**config.mk**
```make
export PLATFORM = ihp-sg13g2
export DESIGN_NAME = display_refresh_sequencer
export DESIGN_NICKNAME = d
export VERILOG_FILES = /design/src/rtl/display_refresh_sequencer.sv
export SDC_FILE = /design/constraint.sdc
export NUM_CORES = 1
export LEC_CHECK = 0
export BUFFER_PORTS_ARGS = -buffer_cell sg13g2_buf_2
export CAP_MARGIN = 20
export CORE_MARGIN = 22
export CORE_UTILIZATION = 50
export DETAILED_ROUTE_END_ITERATION = 6
export HOLD_SLACK_MARGIN = 0.08
export PLACE_DENSITY = 0.67
export SLEW_MARGIN = 40
export SYNTH_ARGS = -nofsm -noshare
export SYNTH_HDL_FRONTEND = slang
export SYNTH_SLANG_ARGS = --single-unit
```
**constraint.sdc**
```tcl
create_clock -name clk -period 1.35 [get_ports clk]
set_clock_uncertainty 0.05 [all_clocks]
set_input_delay 0.2025 -clock clk [delete_from_list [all_inputs] [get_ports clk]]
set_output_delay 0.2025 -clock clk [all_outputs]
set_load 0.1 [all_outputs]
```
**src/rtl/display_refresh_sequencer.sv**
```systemverilog
// Serial 7-segment refresh sequencer: snapshots BCD digits + PM flag, shifts a frame MSB-first, then latches.
// Optional DISPLAY_LEADING_ZERO_BLANK_EN blanks a zero in the most significant digit.
module display_refresh_sequencer #(
  parameter int unsigned NUM_DIGITS = 4,
  parameter int unsigned CLK_DIV    = 2
) (
  input  logic                    clk,
  input  logic                    reset,
  input  logic                    refresh_req,
  input  logic [4*NUM_DIGITS-1:0] digits,
  input  logic                    pm_in,
  output logic                    serial_out,
  output logic                    clk_out,
  output logic                    latch_out,
  output logic                    busy,
  output logic                    done
);

  localparam int unsigned FRAME_BITS = 8 * NUM_DIGITS;
  localparam int unsigned DIV_W      = $clog2(CLK_DIV + 1);
  localparam int unsigned BIT_W      = $clog2(FRAME_BITS + 1);
  localparam logic [DIV_W-1:0] DIV_LAST = DIV_W'(CLK_DIV - 1);
  localparam logic [BIT_W-1:0] BIT_LOAD = BIT_W'(FRAME_BITS);
  localparam logic [BIT_W-1:0] BIT_ONE  = BIT_W'(1);

  typedef enum logic [2:0] {
    ST_IDLE,
    ST_LOAD,
    ST_SHIFT_LO,
    ST_SHIFT_HI,
    ST_LATCH
  } state_e;

  state_e                    state_q, state_d;
  logic [DIV_W-1:0]          div_q, div_d;
  logic [BIT_W-1:0]          bit_q, bit_d;
  logic [FRAME_BITS-1:0]     shreg_q, shreg_d;
  logic [4*NUM_DIGITS-1:0]   snap_digits_q, snap_digits_d;
  logic                      snap_pm_q, snap_pm_d;
  logic                      pending_q, pending_d;
  logic                      done_q, done_d;
  logic                      div_last;
  logic                      start;
  logic [FRAME_BITS-1:0]     frame;

  function automatic logic [7:0] seg7(input logic [3:0] d);
    case (d)
      4'd0:    seg7 = 8'hFC;
      4'd1:    seg7 = 8'h60;
      4'd2:    seg7 = 8'hDA;
      4'd3:    seg7 = 8'hF2;
      4'd4:    seg7 = 8'h66;
      4'd5:    seg7 = 8'hB6;
      4'd6:    seg7 = 8'hBE;
      4'd7:    seg7 = 8'hE0;
      4'd8:    seg7 = 8'hFE;
      4'd9:    seg7 = 8'hF6;
      default: seg7 = 8'h02;
    endcase
  endfunction

  assign div_last = (div_q == DIV_LAST);
  assign start    = (state_q == ST_IDLE) && (refresh_req || pending_q);

  always_ff @(posedge clk) begin
    if (reset) begin
      state_q <= ST_IDLE;
    end else begin
      state_q <= state_d;
    end
  end

  always_comb begin
    state_d = state_q;
    case (state_q)
      ST_IDLE:     if (refresh_req || pending_q) state_d = ST_LOAD;
      ST_LOAD:     state_d = ST_SHIFT_LO;
      ST_SHIFT_LO: if (div_last) state_d = ST_SHIFT_HI;
      ST_SHIFT_HI: if (div_last) state_d = (bit_q == BIT_ONE) ? ST_LATCH : ST_SHIFT_LO;
      ST_LATCH:    if (div_last) state_d = ST_IDLE;
      default:     state_d = ST_IDLE;
    endcase
  end

  // Digit NUM_DIGITS-1 occupies the top byte so it leaves first; PM rides on digit 0's dp.
  always_comb begin
    frame = '0;
    for (int unsigned i = 0; i < NUM_DIGITS; i++) begin
      frame[8*i +: 8] = seg7(snap_digits_q[4*i +: 4]);
    end
`ifdef DISPLAY_LEADING_ZERO_BLANK_EN
    if (snap_digits_q[4*(NUM_DIGITS-1) +: 4] == 4'd0) begin
      frame[FRAME_BITS-1 -: 8] = 8'h00;
    end
`endif
    frame[0] = snap_pm_q;
  end

  always_comb begin
    div_d         = '0;
    bit_d         = bit_q;
    shreg_d       = shreg_q;
    snap_digits_d = snap_digits_q;
    snap_pm_d     = snap_pm_q;
    pending_d     = pending_q;
    done_d        = (state_q == ST_LATCH) && div_last;
    if (state_q == ST_SHIFT_LO || state_q == ST_SHIFT_HI || state_q == ST_LATCH) begin
      div_d = div_last ? '0 : div_q + 1'b1;
    end
    if (state_q == ST_IDLE) begin
      if (start) begin
        snap_digits_d = digits;
        snap_pm_d     = pm_in;
        pending_d     = 1'b0;
      end
    end else begin
      pending_d = pending_q | refresh_req;
    end
    if (state_q == ST_LOAD) begin
      shreg_d = frame;
      bit_d   = BIT_LOAD;
    end
    if (state_q == ST_SHIFT_HI && div_last) begin
      shreg_d = shreg_q << 1;
      bit_d   = bit_q - 1'b1;
    end
  end

  always_ff @(posedge clk) begin
    if (reset) begin
      div_q         <= '0;
      bit_q         <= '0;
      shreg_q       <= '0;
      snap_digits_q <= '0;
      snap_pm_q     <= 1'b0;
      pending_q     <= 1'b0;
      done_q        <= 1'b0;
    end else begin
      div_q         <= div_d;
      bit_q         <= bit_d;
      shreg_q       <= shreg_d;
      snap_digits_q <= snap_digits_d;
      snap_pm_q     <= snap_pm_d;
      pending_q     <= pending_d;
      done_q        <= done_d;
    end
  end

  always_comb begin
    serial_out = 1'b0;
    clk_out    = 1'b0;
    latch_out  = 1'b0;
    busy       = (state_q != ST_IDLE);
    done       = done_q;
    case (state_q)
      ST_SHIFT_LO: serial_out = shreg_q[FRAME_BITS-1];
      ST_SHIFT_HI: begin
        serial_out = shreg_q[FRAME_BITS-1];
        clk_out    = 1'b1;
      end
      ST_LATCH:    latch_out = 1'b1;
      default:     ;
    endcase
  end

endmodule

```
==> summary.txt <==
post-route ant nets: 0
Req. time, crit path: 1100 ps
crit start category: flip-flop
Power per Cell Area: 588 mW/mm^2
VDD IR max: 0.00592 V
total power draw: 6400 uW
n_taps: 0
GR Util Metal3: 11.4%
GRT Total Usage: 7.34%
Main synth FF type: dfrbpq_1
warnings from Yosys: 1
Slew @ Worst Pin: 264 ps
FMAX: 0.792 GHz
final cell count without fillers: 749
# port buffers: 24
register area share after synthesis: 48.4%
Die Ht: 179 um
first-pass GRT wire length: 27200 um
CTS tree: done
DR pass1 iterations: 4
Metal4 usage: 0%
vias in the first global route: 4553
status: complete, but fails checks
cell family with most CP delay: buffers and inverters
max-fanout violation count: 1
Crit Path Max Fanout: 6
total CTS buffers: 17
htree depth: 4
hold crit path type: in -> reg
total grt overflow: 0
CTS sink cnt: 90
Synth area leader: dfrbpq_1
vias per cell: 6.03
cell row count: 35
layout net count: 765
initial core utilization: 51.2%
HPWL after detailed placement: 12700 um
setup violators final: 0
largest net degree at the start of global routing: 17
number of max-cap violations: 0
top cells by count, synth: dfrbpq_1, a21oi_1, nand2_1, buf_1, nand3_1
static leakage: 0.492 uW
drt wl/cell: 22.0 um
Tmin final: 1260 ps
violations in the final reports: fanout limit
Final GP Congestion: 0.493
Layout fillers: 923
IO Count: 25
Core Footprint: 0.0178 sq mm
Crit-path slowest cell: dfrbpq_2
Synth top area share: 48.4%
Area growth, synth to finish: 19.4%
Setup CP Type: reg -> out
Root Buffer: buf_4
relative slew slack: 89.5%
Tcrit/Tclk final: 93.5%
share of post-route cells with drive strength above 1: 9.48%
ANT cells: 0
setup TNS: 0 ps
GR peak layer: Metal2
worst-skew pair later-pin latency: 340 ps
GR Layer Usage Metal2: 18.8%
Mapped Cells: 584
routed wire length: 16500 um
max-slew violation count: 0
placed cells: 708
clock buffer depth: 2
CP endpoint kind: primary output
count leader, synth: dfrbpq_1
Unique masters post-synth: 31
die area: 0.0320 sq mm
synthesized cell area: 0.00910 sq mm
# DRC: 0
main area contributors after synthesis: dfrbpq_1, a21oi_1, nand2_1
routed vias: 4518
Final Hold Viols: 0
die width: 179 um
crit path DAT: 1010 ps
clock-pin slew on the worst setup and hold paths: 30 ps
Buf/Inv on CP: 3
drt first-iter violations: 240
initial antenna violation count: 0
#FFs+latches synth: 90
syn avg cell area: 15.6 sq um
Cell Chain, Critical Path: nor3_2 > inv_2 > buf_2 > buf_16
Critical Path Max Stage Delay: 210 ps
[sequential cells by signal (all words and copies together) (netlist names)]
register,flops
shreg_q,32
frame,28
snap_digits_q,16
bit_q,6
state_q,3
div_q,2
done,1
pending_q,1
snap_pm_q,1
[report_power, final]
| group | switching (uW) | total (uW) | internal [uW] |
|---|---|---|---|
| registers | 107 | 3970 | 3860 |
| clock network | 667 | 1570 | 907 |
| logic | 480 | 851 | 371 |
| total | 1250 | 6400 | 5140 |
[logic make-up (layout without fill, tap and decap cells)]
kind of cell,after synthesis,after routing,share of synthesized area (%)
XOR/XNOR,18,18,2.87
AO/OA/AOI/OAI,153,153,16.7
other,1,90,0.0797
buffers and inverters,90,166,7.60
AND/OR/NAND/NOR,215,215,20.9
flip-flops,90,90,48.4
multiplexers,17,17,3.39
[final cells by class]
cell class,count,area (sq um),share of cell area [%]
clock inverters,6,32.7,0.300
repair buffers,124,1260,11.6
multi-input cells,403,4010,36.9
tie cells,90,653,6.01
inverters,19,105,0.968
clock buffers,17,392,3.61
flip-flops and latches,90,4410,40.6
[repair_timing]
action	4_1_cts	5_1_grt
setup buffers	1	0
pin swaps	0	1
hold buffers	17	0
gates resized for setup	6	12
endpoints found under the setup margin	4	54
endpoints found under the hold margin	16	0
[layout by cell type (no fill, tap or decap), types with 18 or more instances in the layout]
master	count
inv_1	24
nor3_1	25
o21ai_1	31
a22oi_1	30
nand2_1	64
dfrbpq_1	88
buf_1	62
a21oi_1	76
buf_8	20
nand3_1	39
xnor2_1	18
tiehi	90
buf_2	34
[metal layers]
layer	vias to the layer above	wire, um
Metal1	2356	-
Metal2	2046	8630
Metal3	116	7350
Metal4	0	497
Metal5	-	0
[worst paths after layout]
kind                                               from                  endpoint  slack (ps)  depth (start not counted)
worst max-delay path            state_q[2]$_SDFFE_PP0P_                      busy          90                          4
worst min-delay path                         digits[15]         frame[29]$_DFF_P_         130                          4
worst max register to register  state_q[2]$_SDFFE_PP0P_  shreg_q[20]$_SDFFE_PP0P_          90                          8
worst min register to register      div_q[1]$_SDFF_PP0_       div_q[1]$_SDFF_PP0_         230                          1
[worst reg2reg max path, stage delays in order (launching register included)]
cell	delay, ps
dfrbpq_2	210
buf_2	100
nand3b_1	80
buf_1	110
or2_1	120
buf_4	130
buf_2	130
nand3_1	110
a21oi_1	90
[per-stage QoR]
step	area (sq um)	hold slack [ps]	setup WS, ps	util, %
6_report	10900	130	88.0	61.1
5_1_grt	10900	117	-0.683	61.1
4_1_cts	10800	113	8.00	60.9
3_5_place_dp	10100	220	67.5	56.8
3_3_place_gp	10100	208	102	56.8
2_1_floorplan	9750	194	205	-
No activity file was read; power rests on OpenSTA's default activity.
